[src/rtl/ts4231_pkg.sv]
// Shared TS4231 definitions: reply width, default config word
// and the sensor configuration scheduler state encoding.
package ts4231_pkg;

    localparam int REPLY_W = 15;

    localparam logic [REPLY_W-1:0] CFG_WORD_DEFAULT = 15'h392B;

    typedef enum logic [2:0] {
        ST_IDLE,
        ST_ARM,
        ST_WAIT_START,
        ST_WAIT_DONE,
        ST_CHECK,
        ST_NEXT,
        ST_DONE
    } sched_state_e;

endpackage

[src/rtl/sync_2ff.sv]
// Two-flop synchroniser for signals crossing in from another
// clock domain; reset value is selectable per instance.
module sync_2ff #(
    parameter int                WIDTH   = 1,
    parameter logic [WIDTH-1:0] RST_VAL = '0
) (
    input  logic             clock,
    input  logic             reset,
    input  logic [WIDTH-1:0] d,
    output logic [WIDTH-1:0] q
);

    logic [WIDTH-1:0] meta;

    // Metastability stage followed by the settled output stage.
    always_ff @(posedge clock or negedge reset) begin
        if (!reset) begin
            meta <= RST_VAL;
            q    <= RST_VAL;
        end else begin
            meta <= d;
            q    <= meta;
        end
    end

endmodule

[src/rtl/sensor_cfg_scheduler.sv]
// Sequences TS4231 init engines one at a time, verifies each
// readback and retries failed attempts up to MAX_RETRY times.
module sensor_cfg_scheduler
    import ts4231_pkg::*;
#(
    parameter int                  NUM_SENSORS = 4,
    parameter logic [REPLY_W-1:0] CFG_WORD    = CFG_WORD_DEFAULT,
    parameter int                  MAX_RETRY   = 3,
    parameter int                  TIMEOUT_CYC = 100_000
) (
    input  logic                           clock,
    input  logic                           reset,
    input  logic                           run,
    output logic [NUM_SENSORS-1:0]         start_cfg,
    input  logic [NUM_SENSORS-1:0]         cfg_done,
    input  logic [REPLY_W*NUM_SENSORS-1:0] cfg_data_reply,
    output logic [NUM_SENSORS-1:0]         sensor_ok,
    output logic [NUM_SENSORS-1:0]         sensor_fail,
    output logic                           busy,
    output logic                           sweep_done,
    output logic [3:0]                     cur_sensor
);

    localparam int TW = (TIMEOUT_CYC > 0) ? $clog2(TIMEOUT_CYC + 1) : 1;
    localparam int RW = (MAX_RETRY > 0) ? $clog2(MAX_RETRY + 1) : 1;

    localparam logic [TW-1:0]          TIMER_LOAD = TW'(TIMEOUT_CYC);
    localparam logic [RW-1:0]          RETRY_MAX  = RW'(MAX_RETRY);
    localparam logic [3:0]             LAST       = 4'(NUM_SENSORS - 1);
    localparam logic [NUM_SENSORS-1:0] ONE        = NUM_SENSORS'(1);

    sched_state_e             state;
    logic [TW-1:0]            timer;
    logic [RW-1:0]            retry_cnt;
    logic [NUM_SENSORS-1:0]   done_s;
    logic                     done_sel;
    logic [REPLY_W-1:0]       reply_sel;
    logic [NUM_SENSORS-1:0]   cur_bit;
    logic                     attempt_fail;

    // Engines idle with done high, so the synchroniser resets high
    // to avoid a false "accepted" right after reset release.
    sync_2ff #(
        .WIDTH   (NUM_SENSORS),
        .RST_VAL ({NUM_SENSORS{1'b1}})
    ) u_done_sync (
        .clock (clock),
        .reset (reset),
        .d     (cfg_done),
        .q     (done_s)
    );

    // Select the done flag and readback of the sensor being served.
    always_comb begin
        done_sel  = 1'b0;
        reply_sel = '0;
        cur_bit   = ONE << cur_sensor;
        for (int i = 0; i < NUM_SENSORS; i++) begin
            if (cur_sensor == 4'(i)) begin
                done_sel  = done_s[i];
                reply_sel = cfg_data_reply[REPLY_W*i +: REPLY_W];
            end
        end
    end

    // An attempt fails on timeout while waiting or on a bad readback.
    always_comb begin
        unique case (state)
            ST_WAIT_START,
            ST_WAIT_DONE:  attempt_fail = (timer == '0);
            ST_CHECK:      attempt_fail = (reply_sel != CFG_WORD);
            default:       attempt_fail = 1'b0;
        endcase
    end

    // Sweep FSM with registered outputs.
    always_ff @(posedge clock or negedge reset) begin
        if (!reset) begin
            state       <= ST_IDLE;
            timer       <= '0;
            retry_cnt   <= '0;
            start_cfg   <= '0;
            sensor_ok   <= '0;
            sensor_fail <= '0;
            busy        <= 1'b0;
            sweep_done  <= 1'b0;
            cur_sensor  <= '0;
        end else begin
            sweep_done <= 1'b0;
            if (attempt_fail) begin
                start_cfg <= '0;
                if (retry_cnt < RETRY_MAX) begin
                    retry_cnt <= retry_cnt + 1'b1;
                    state     <= ST_ARM;
                end else begin
                    sensor_fail <= sensor_fail | cur_bit;
                    state       <= ST_NEXT;
                end
            end else begin
                unique case (state)
                    ST_IDLE: begin
                        if (run) begin
                            sensor_ok   <= '0;
                            sensor_fail <= '0;
                            cur_sensor  <= '0;
                            retry_cnt   <= '0;
                            busy        <= 1'b1;
                            state       <= ST_ARM;
                        end
                    end
                    ST_ARM: begin
                        start_cfg <= cur_bit;
                        timer     <= TIMER_LOAD;
                        state     <= ST_WAIT_START;
                    end
                    ST_WAIT_START: begin
                        if (!done_sel) begin
                            start_cfg <= '0;
                            timer     <= TIMER_LOAD;
                            state     <= ST_WAIT_DONE;
                        end else begin
                            timer <= timer - 1'b1;
                        end
                    end
                    ST_WAIT_DONE: begin
                        if (done_sel) begin
                            state <= ST_CHECK;
                        end else begin
                            timer <= timer - 1'b1;
                        end
                    end
                    ST_CHECK: begin
                        sensor_ok <= sensor_ok | cur_bit;
                        state     <= ST_NEXT;
                    end
                    ST_NEXT: begin
                        retry_cnt <= '0;
                        if (cur_sensor == LAST) begin
                            state <= ST_DONE;
                        end else begin
                            cur_sensor <= cur_sensor + 1'b1;
                            state      <= ST_ARM;
                        end
                    end
                    ST_DONE: begin
                        busy       <= 1'b0;
                        sweep_done <= 1'b1;
                        state      <= ST_IDLE;
                    end
                    default: state <= ST_IDLE;
                endcase
            end
        end
    end

endmodule

[config.mk]
export PLATFORM = ihp-sg13g2
export DESIGN_NAME = sensor_cfg_scheduler
export DESIGN_NICKNAME = d
export VERILOG_FILES = /design/src/rtl/ts4231_pkg.sv /design/src/rtl/sync_2ff.sv /design/src/rtl/sensor_cfg_scheduler.sv
export SDC_FILE = /design/constraint.sdc
export NUM_CORES = 1
export LEC_CHECK = 0
export BUFFER_PORTS_ARGS = -buffer_cell sg13g2_buf_2
export CAP_MARGIN = 20
export CELL_PAD_IN_SITES_DETAIL_PLACEMENT = 0
export CELL_PAD_IN_SITES_GLOBAL_PLACEMENT = 2
export CORE_UTILIZATION = 36
export DETAILED_ROUTE_END_ITERATION = 10
export PLACE_DENSITY_LB_ADDON = 0.1
export SETUP_SLACK_MARGIN = 0.4
export SLEW_MARGIN = 20
export SYNTH_ARGS = -nofsm -noshare
export SYNTH_HDL_FRONTEND = slang
export SYNTH_SLANG_ARGS = --single-unit
[constraint.sdc]
create_clock -name clock -period 2.37 [get_ports clock]
set_input_delay 0.237 -clock clock [delete_from_list [all_inputs] [get_ports clock]]
set_output_delay 0.237 -clock clock [all_outputs]
set_load 0.05 [all_outputs]
==> results.md, run 1 <==
- Status: finished, final reports clean
- Clock Latency Late Sink: 230 ps
- Tcrit/Tclk final: 0.753
- VDD IR-drop max: 0.00293 V
- Average routed wire per standard cell: 25.5 microns
- Max cap viols: 0
- Share of cells above drive strength 1: 0.267
- WP data arrival: 1900 ps
- Critical Path RT: 2480 ps
- Hold bufs inserted after CTS: 0
- Area Growth Syn to Fin: 18.2%
- Max-slew violations: 0
- R2R depth: 7
- Post-CTS Resized: 0
- Antenna violations before repair: 0
- Simple-Gate Fraction of Synth Area: 0.266
- Vias per cell: 5.92
- Crit end category: flip-flop
- Area leader, netlist: dfrbpq_1
- RSZ-0062 raised after global routing: false
- Worst R2R Setup Slack: 590 ps
- Pwr Density: 250 mW/mm^2
- Final Hold Fails: 0
- Hold Path Origin: cfg_done[1]
- Placed cell areas: 0.00556 sq mm
- Multiplexer area fraction after synthesis: 0.0275
- Total CTS buffers: 9
- Ys flop type: dfrbpq_1
- Syn nets: 364
- First-pass GRT wire length: 15800 microns
- Buffers on Ports: 84
- IO Pins: 85
- DR vias: 2352
- Die height: 151 microns
- R2r startpoint: timer[0]
- Share of the synthesized area in the top cell type: 0.489
- Max stage delay on crit path: 330 ps
- 1st-pass router iterations: 4
- Setup TNS Final: 0 ps
- # DRC: 0
- Initial Utilization: 0.368
- Post-DP HPWL: 8320 microns
- 1st-iter DRT viols: 95
- Routed WL: 10100 microns
- RR Endpoint: sensor_fail[1]
- Die W: 151 microns
- Mapped cell area: 0.00481 sq mm
- Final clock skew: 6.36 ps
- Largest net degree at the start of global routing: 9
- Layout fillers: 821
- Hold EP: u_done_sync.meta[1]
- H-tree levels: 3
- Deepest clock path buffer count: 2
- Slew headroom: 0.864
- Setup violators final: 0
- Multi-input gate area: 0.00222 sq mm
- Tmin final: 1780 ps
- Tap cells: 0
- Worst Hold Depth: 2
- Clock root cell: buf_4
- Total gr overflow: 0
- CP cell instances: nor4_2 > nand4_1 > or4_1 > and3_1 > a21oi_2 > buf_1 > a21o_1
- Synth unique cells: 37
- Leakage: 484 nW
- Fin nets: 466
- Post-CTS Repair Setup Buffers: 0
- CTS tree: done
- Clock transition at the registers of the reported paths: 50 ps
- Average size of a mapped cell: 16.2 sq um
- Syn Inst Count: 297
- Count leader, synth: dfrbpq_1
- Largest family of logic cells by synthesized area: simple AND/OR/NAND/NOR gates
- Flops & latches, synth: 48
- Core area: 0.0131 sq mm
- Synth warn: 1
- Post-route cell area: 0.00569 sq mm
- Number of global-route vias before repair: 2418
- Ant. Diodes: 0
- Slew @ Worst Pin: 341 ps
- Global placer's final weighted congestion: 0.458
- Max Freq: 560 MHz
- Register area share after synthesis: 0.489
- Clk sinks: 48
- CP max-delay cell: or4_1
- Die ar.: 0.0227 sq mm
- Antenna Nets Post-Route: 0
- Compound-Gate Fraction of Synth Area: 0.166
- Register area: 0.00235 sq mm
- Max-fanout violation count: 0
- Crit path kind: reg2reg
- XOR/XNOR share of the synthesized area: 0.00302
- Commonest cells post-synth: 48 x dfrbpq_1, 39 x o21ai_1, 38 x nand2_1
- Row count: 30
- Crit Path Max Fanout: 8
- HP Class: in2reg
- Critical path startpoint category: flip-flop
- Top post-synthesis cells by area: dfrbpq_1 49%, o21ai_1 7.4%, nand2_1 5.7%
- GRT Overall Usage: 0.0622
==> critical path: cells and delay by family, from the launching register on <==
kind	cells	cell delay, ps
AO/OA/AOI/OAI	2	300
buffers and inverters	1	200
flip-flops	1	210
AND/OR/NAND/NOR	4	950
==> cells by family after synthesis <==
kind of cell / after synthesis
flip-flops: 48
AND/OR/NAND/NOR: 137
multiplexers: 5
buffers and inverters: 27
AO/OA/AOI/OAI: 79
XOR/XNOR: 1
==> per-stage QoR <==
step	hold WS [ps]	setup WS, ps	std cells	total power, mW	utilization
6_report	115	585	397	1.43	0.436
5_1_grt	82.6	424	397	1.48	0.436
4_1_cts	99.9	578	397	1.44	0.436
3_5_place_dp	184	592	388	1.13	0.426
3_3_place_gp	185	589	388	1.13	0.426
2_1_floorplan	184	813	297	1.08	-
==> placed cells by master, fill, tap and decap left out <==
cell      instances
a21o_1           15
nor4_1            6
buf_2            85
nor3_1            9
nand2b_1          5
mux4_1            2
mux2_2            1
and2_1           16
nand2_1          38
nor2_1           16
nor2_2            1
nor4_2            3
a21oi_2           1
nand3_1           9
a22oi_1           3
inv_1            14
o21ai_1          39
and4_1            1
and3_1            7
or2_1             6
buf_1            18
or3_1             1
nor2b_1           4
nand4_1           5
nand3b_1          4
inv_2             1
or4_1             1
dfrbpq_1         48
mux2_1            2
or2_2             3
a21oi_1          18
buf_4             9
xnor2_1           1
and4_2            1
nor3_2            1
a221oi_1          3
==> sequential cells by signal, summed over array words and instances (netlist names) <==
name / flops
state: 3
cur_sensor: 4
start_cfg: 4
u_done_sync.meta: 4
u_done_sync.q: 4
sweep_done: 1
sensor_ok: 4
timer: 17
busy: 1
retry_cnt: 2
sensor_fail: 4
==> cell type report <==
cell class | instances | share of cell area
clock buffers | 9 | 0.0230
inverters | 15 | 0.0147
multi-input cells | 222 | 0.391
flip-flops and latches | 48 | 0.413
repair buffers | 103 | 0.158
==> report_power, final <==
part | internal [mW] | switching [mW] | total, mW
clock network | 0.140 | 0.169 | 0.309
registers | 1.06 | 0.000694 | 1.06
logic | 0.0339 | 0.0227 | 0.0567
total | 1.23 | 0.192 | 1.43
==> how the worst max path moves through the flow <==
| stage | startpoint | endpoint | cells after the start |
|---|---|---|---|
| 2_1_floorplan | cur_sensor[1] | retry_cnt[1] | 9 |
| 3_3_place_gp | cur_sensor[1] | timer[8] | 6 |
| 3_5_place_dp | timer[0] | sensor_fail[1] | 7 |
| 4_1_cts | cur_sensor[1] | timer[8] | 6 |
| 5_1_grt | cur_sensor[1] | sensor_ok[1] | 9 |
| 6_report | timer[0] | sensor_fail[1] | 7 |
==> layer usage <==
| layer | vias to the layer above | track usage | part of all wire | wire, microns |
|---|---|---|---|---|
| Metal1 | 1286 | - | - | - |
| Metal2 | 1035 | 0.167 | 0.58 | 5850 |
| Metal3 | 31 | 0.0906 | 0.41 | 4120 |
| Metal4 | 0 | 0 | 0.014 | 144 |
| Metal5 | - | 0 | 0 | 0 |
Power figures use the tool's default switching activity.
==> run 2: changes to the inputs <==
--- a/config.mk
+++ b/config.mk
@@ -9,7 +9,7 @@
 export CAP_MARGIN = 20
 export CELL_PAD_IN_SITES_DETAIL_PLACEMENT = 0
 export CELL_PAD_IN_SITES_GLOBAL_PLACEMENT = 2
-export CORE_UTILIZATION = 36
+export CORE_UTILIZATION = 30
 export DETAILED_ROUTE_END_ITERATION = 10
 export PLACE_DENSITY_LB_ADDON = 0.1
 export SETUP_SLACK_MARGIN = 0.4
==> constraint.sdc (replaced) <==
create_clock -name clock -period 1.5 [get_ports clock]
set_input_delay 0.15 -clock clock [delete_from_list [all_inputs] [get_ports clock]]
set_output_delay 0.15 -clock clock [all_outputs]
set_load 0.05 [all_outputs]
==> run 2 against run 1 <==
Routed wire length increased by 14%; sequential power increased by 58%; first-iteration DRC count increased by 64%; critical path depth increased by 2; final cell count increased by 17%; flip-flop and latch count unchanged; total power increased by 65%; clock skew increased by 2.6 ps; highest routed layer unchanged; global-route usage decreased by 0.20 points; largest cell class unchanged; critical path type unchanged; final area increased by 15%.
==> results.md, run 2 (synthesis gave the netlist of run 1 again) <==
- Status: finished, final reports clean
- Metal4 WL post-DR: 120 microns
- CTS tree: done
- First-pass GRT wire length: 17700 microns
- Metal2 wire length: 6960 microns
- WP data arrival: 1490 ps
- Antenna violations before repair: 0
- Die W: 162 microns
- Clock root cell: buf_4
- Total power: 2.35 mW
- VDD IR-drop max: 0.00789 V
- H-tree levels: 3
- 1st-pass router iterations: 4
- Total CTS buffers: 9
- Clock transition at the registers of the reported paths: 50 ps
- Tmin final: 1370 ps
- Setup violators final: 0
- Clk sinks: 48
- Deepest clock path buffer count: 2
- Max-slew violations: 0
- Final Hold Fails: 0
- Max stage delay on crit path: 240 ps
- Average routed wire per standard cell: 24.7 microns
- Layout fillers: 1013
- Number of global-route vias before repair: 2652
- Biggest register: timer
- Max FFs per register: 17
- Ant. Diodes: 0
- Antenna Nets Post-Route: 0
- Cell Count, Final, Fillers Out: 465
- DR vias: 2560
- RSZ-0062 raised after global routing: true
- Crit end category: flip-flop
- # DRC: 0
- Leakage: 607 nW
- GRT Overall Usage: 0.0601
- Delay-heaviest family, CP: simple AND/OR/NAND/NOR gates
- Metal3 wire length: 4420 microns
- Pwr Density: 358 mW/mm^2
- Crit path kind: reg2reg
- Max cap viols: 0
- Tcrit/Tclk final: 0.916
- IO Pins: 85
- Critical path startpoint category: flip-flop
- Initial Utilization: 0.306
- Most common cell after layout, fill and taps aside: buf_2
- Crit Path Max Fanout: 5
- 1st-iter DRT viols: 156
- Largest net degree at the start of global routing: 9
- Die height: 162 microns
- Post-DP HPWL: 9030 microns
- Slew @ Worst Pin: 239 ps
- Critical Path RT: 1620 ps
- Slew headroom: 0.904
- Buffers on Ports: 84
- Max-fanout violation count: 0
- CP cell instances: nor4_2 > nand4_1 > or4_1 > buf_2 > nand3_1 > buf_2 > buf_8 > nor2_2 > a21o_1
- Share of cells above drive strength 1: 0.348
- Total gr overflow: 0
- Tap cells: 0
- Die ar.: 0.0261 sq mm
- Cell repeated most along the worst path: buf_2
- Routed WL: 11500 microns
- Most frequent cells in the layout: 100 x buf_2, 57 x buf_1, 41 x dfrbpq_1
- HP Class: reg2reg
- Row count: 33
- Core area: 0.0157 sq mm
- Placed cells: 418
- Setup TNS Final: 0 ps
- Area Growth Syn to Fin: 36.5%
- Max Freq: 728 MHz
- Clock Latency Late Sink: 230 ps
- Global placer's final weighted congestion: 0.457
- WP buf/inv: 3
- CP max-delay cell: or4_1
- Final clock skew: 9.01 ps
- Fin nets: 528
- Vias per cell: 5.51
==> run 2: cell count changes in the layout (fill, tap and decap cells not counted), sizes merged <==
cell / change
buf: +64
dlygate4sd3: +4
==> run 2: cell type report <==
class | instances | area [sq um] | share of cell area
clock buffers | 15 | 174 | 0.0265
multi-input cells | 222 | 2330 | 0.354
repair buffers | 165 | 1620 | 0.247
flip-flops and latches | 48 | 2360 | 0.360
inverters | 15 | 83.5 | 0.0127
==> run 2: through the flow <==
step / instance area (sq um) / hold WS, ps / setup slack (ps) / util
6_report: 6570 / 194 / 126 / 0.417
5_1_grt: 6570 / 198 / 8.45 / 0.417
4_1_cts: 6380 / 8.01 / 108 / 0.405
3_5_place_dp: 5810 / 184 / 4.51 / 0.369
3_3_place_gp: 5810 / 184 / 28.7 / 0.369
2_1_floorplan: 4850 / 184 / 90.0 / -
==> run 2: worst register-to-register path: stages (launching register included) <==
cell,delay (ps)
dfrbpq_1,200
nor4_2,160
nand4_1,170
or4_1,240
buf_2,100
nand3_1,40
buf_2,110
buf_8,90
nor2_2,40
a21o_1,100
==> run 2: power by group <==
part	total (mW)	switching [mW]	internal, mW
clock	0.579	0.312	0.266
sequential	1.67	0.00108	1.67
combinational	0.101	0.0392	0.0616
total	2.35	0.352	2.00
==> run 2: path summary, 6_finish.rpt <==
kind                                startpoint          endpoint  slack, ps  cells after the start
setup / recovery                     timer[12]          timer[8]        130                      9
hold / removal             u_done_sync.meta[1]  u_done_sync.q[1]        190                      0
setup reg to reg                     timer[12]          timer[8]        130                      9
hold reg to reg            u_done_sync.meta[1]  u_done_sync.q[1]        190                      0
max in group asynchronous                reset  u_done_sync.q[2]        950                      3
min in group asynchronous                reset          timer[8]        260                      2
==> run 2: per-layer routing <==
layer | up-vias | global-route usage | part of all wire
Metal1 | 1418 | - | -
Metal2 | 1105 | 0.169 | 0.61
Metal3 | 37 | 0.0820 | 0.38
Metal4 | 0 | 0 | 0.010
Metal5 | - | 0 | 0
==> run 2: what timing repair did <==
action	4_1_cts	5_1_grt
pin swaps	15	24
gates resized for setup	37	21
hold buffers	0	4
setup buffers	25	3
hold endpoints to repair	0	4
endpoints found under the setup margin	35	38
==> run 3: changes to the inputs <==
--- a/config.mk
+++ b/config.mk
@@ -12,6 +12,7 @@
 export CORE_UTILIZATION = 30
 export DETAILED_ROUTE_END_ITERATION = 10
 export PLACE_DENSITY_LB_ADDON = 0.1
+export RECOVER_POWER = 25
 export SETUP_SLACK_MARGIN = 0.4
 export SLEW_MARGIN = 20
 export SYNTH_ARGS = -nofsm -noshare
==> run 3 against run 2 <==
Non-clock buffer count is the same; first-iteration DRC count is the same; final cell count is the same; die area is the same.
==> results.md, run 3 (synthesis gave the netlist of run 1 again) <==
- Register area: 0.00236 sq mm
- VDD IR-drop max: 0.00510 V
- Layout fillers: 1012
- Clock transition at the registers of the reported paths: 50 ps
- Post-DP HPWL: 9030 microns
- Clock root cell: buf_4
- Tmin final: 1370 ps
- Max-slew violations: 0
- Max-fanout violation count: 0
- CP max-delay cell: or4_1
- Metal4 WL post-DR: 120 microns
- Critical Path RT: 1620 ps
- Leakage: 607 nW
- HP Class: reg2reg
- Max FFs per register: 17
- Buffers on Ports: 84
- WP data arrival: 1490 ps
- # DRC: 0
- Clk sinks: 48
- Antenna Nets Post-Route: 0
- H-tree levels: 3
- Delay-heaviest family, CP: simple AND/OR/NAND/NOR gates
- CP cell instances: nor4_2 > nand4_1 > or4_1 > buf_2 > nand3_1 > buf_2 > buf_8 > nor2_2 > a21o_1
- Pwr Density: 358 mW/mm^2
- Status: finished, final reports clean
- RSZ-0062 raised after global routing: true
- Vias per cell: 5.50
- IO Pins: 85
- Die height: 162 microns
- Area Growth Syn to Fin: 36.4%
- Cell repeated most along the worst path: buf_2
- Max stage delay on crit path: 240 ps
- Total gr overflow: 0
- Fin nets: 528
- Max Freq: 728 MHz
- Tcrit/Tclk final: 0.916
- 1st-pass router iterations: 4
- Initial Utilization: 0.306
- Biggest register: timer
- First-pass GRT wire length: 17700 microns
- Crit path kind: reg2reg
- Metal3 wire length: 4420 microns
- Core area: 0.0157 sq mm
- Setup violators final: 0
- Max cap viols: 0
- WP buf/inv: 3
- Final Util: 0.417
- Crit end category: flip-flop
- Share of cells above drive strength 1: 0.344
- Tap cells: 0
- Clock Latency Late Sink: 230 ps
- Deepest clock path buffer count: 2
- Largest net degree at the start of global routing: 9
- Antenna violations before repair: 0
- Total CTS buffers: 9
- Slew headroom: 0.904
- Die ar.: 0.0261 sq mm
- DR vias: 2559
- Metal2 wire length: 6960 microns
- Global placer's final weighted congestion: 0.457
- Slew @ Worst Pin: 239 ps
- Critical path startpoint category: flip-flop
- Crit Path Max Fanout: 5
- Most frequent cells in the layout: 98 x buf_2, 59 x buf_1, 41 x dfrbpq_1
- Row count: 33
- GRT Overall Usage: 0.0601
- Die W: 162 microns
- Number of global-route vias before repair: 2652
- Final Hold Fails: 0
- Routed WL: 11500 microns
- CTS tree: done
- Setup TNS Final: 0 ps
- Average routed wire per standard cell: 24.7 microns
- Most common cell after layout, fill and taps aside: buf_2
- Ant. Diodes: 0
- Multi-input gate area: 0.00233 sq mm
- Final clock skew: 9.01 ps
- 1st-iter DRT viols: 156
run 3: cell types whose count changed in the layout (fill, tap and decap cells not counted):
cell,previous run,this run
buf_1,57,59
buf_2,100,98
run 3: cell type report:
class	instances	share of cell area
multi-input cells	222	0.354
inverters	15	0.0127
flip-flops and latches	48	0.360
repair buffers	165	0.246
clock buffers	15	0.0265
run 3: path summary, 6_finish.rpt:
kind | endpoint | depth (start not counted) | startpoint | slack [ps]
worst max-delay path | timer[8] | 9 | timer[12] | 130
max in group asynchronous | u_done_sync.q[2] | 3 | reset | 840
worst min-delay path | u_done_sync.q[1] | 0 | u_done_sync.meta[1] | 190
worst max register to register | timer[8] | 9 | timer[12] | 130
worst min register to register | u_done_sync.q[1] | 0 | u_done_sync.meta[1] | 190
min in group asynchronous | cur_sensor[0] | 2 | reset | 340
run 3: worst reg2reg max path: stages (launching register included):
cell and delay [ps]:
dfrbpq_1 200, nor4_2 160, nand4_1 170, or4_1 240, buf_2 100, nand3_1 40, buf_2 110, buf_8 90
nor2_2 40, a21o_1 100
run 3: timing repair:
item,4_1_cts,5_1_grt
setup endpoints to repair,35,38
setup buffers,25,3
hold buffers,0,4
hold endpoints to repair,0,4
pin swaps,15,24
gates resized for setup,37,21
run 3: per-layer routing:
layer   part of all wire  GRT usage
Metal2              0.61      0.169
Metal3              0.38     0.0820
Metal4             0.010          0
Metal5                 0          0
run 3: report_power, final:
group	internal, mW	switching [mW]	total [mW]
Clock	0.266	0.312	0.579
Sequential	1.67	0.00108	1.67
Combinational	0.0610	0.0391	0.100
run 3: metrics by stage:
stage | instance area (sq um) | std cells | power [mW] | hold WS [ps] | setup slack [ps]
after detailed placement | 5810 | 418 | 1.79 | 184 | 4.51
final | 6570 | 465 | 2.35 | 194 | 126
after CTS | 6380 | 458 | 2.37 | 8.01 | 108
after global placement | 5810 | 418 | 1.79 | 184 | 28.7
after global routing | 6570 | 465 | 2.43 | 198 | 8.45
after floorplan | 4850 | 297 | 1.71 | 184 | 90.0
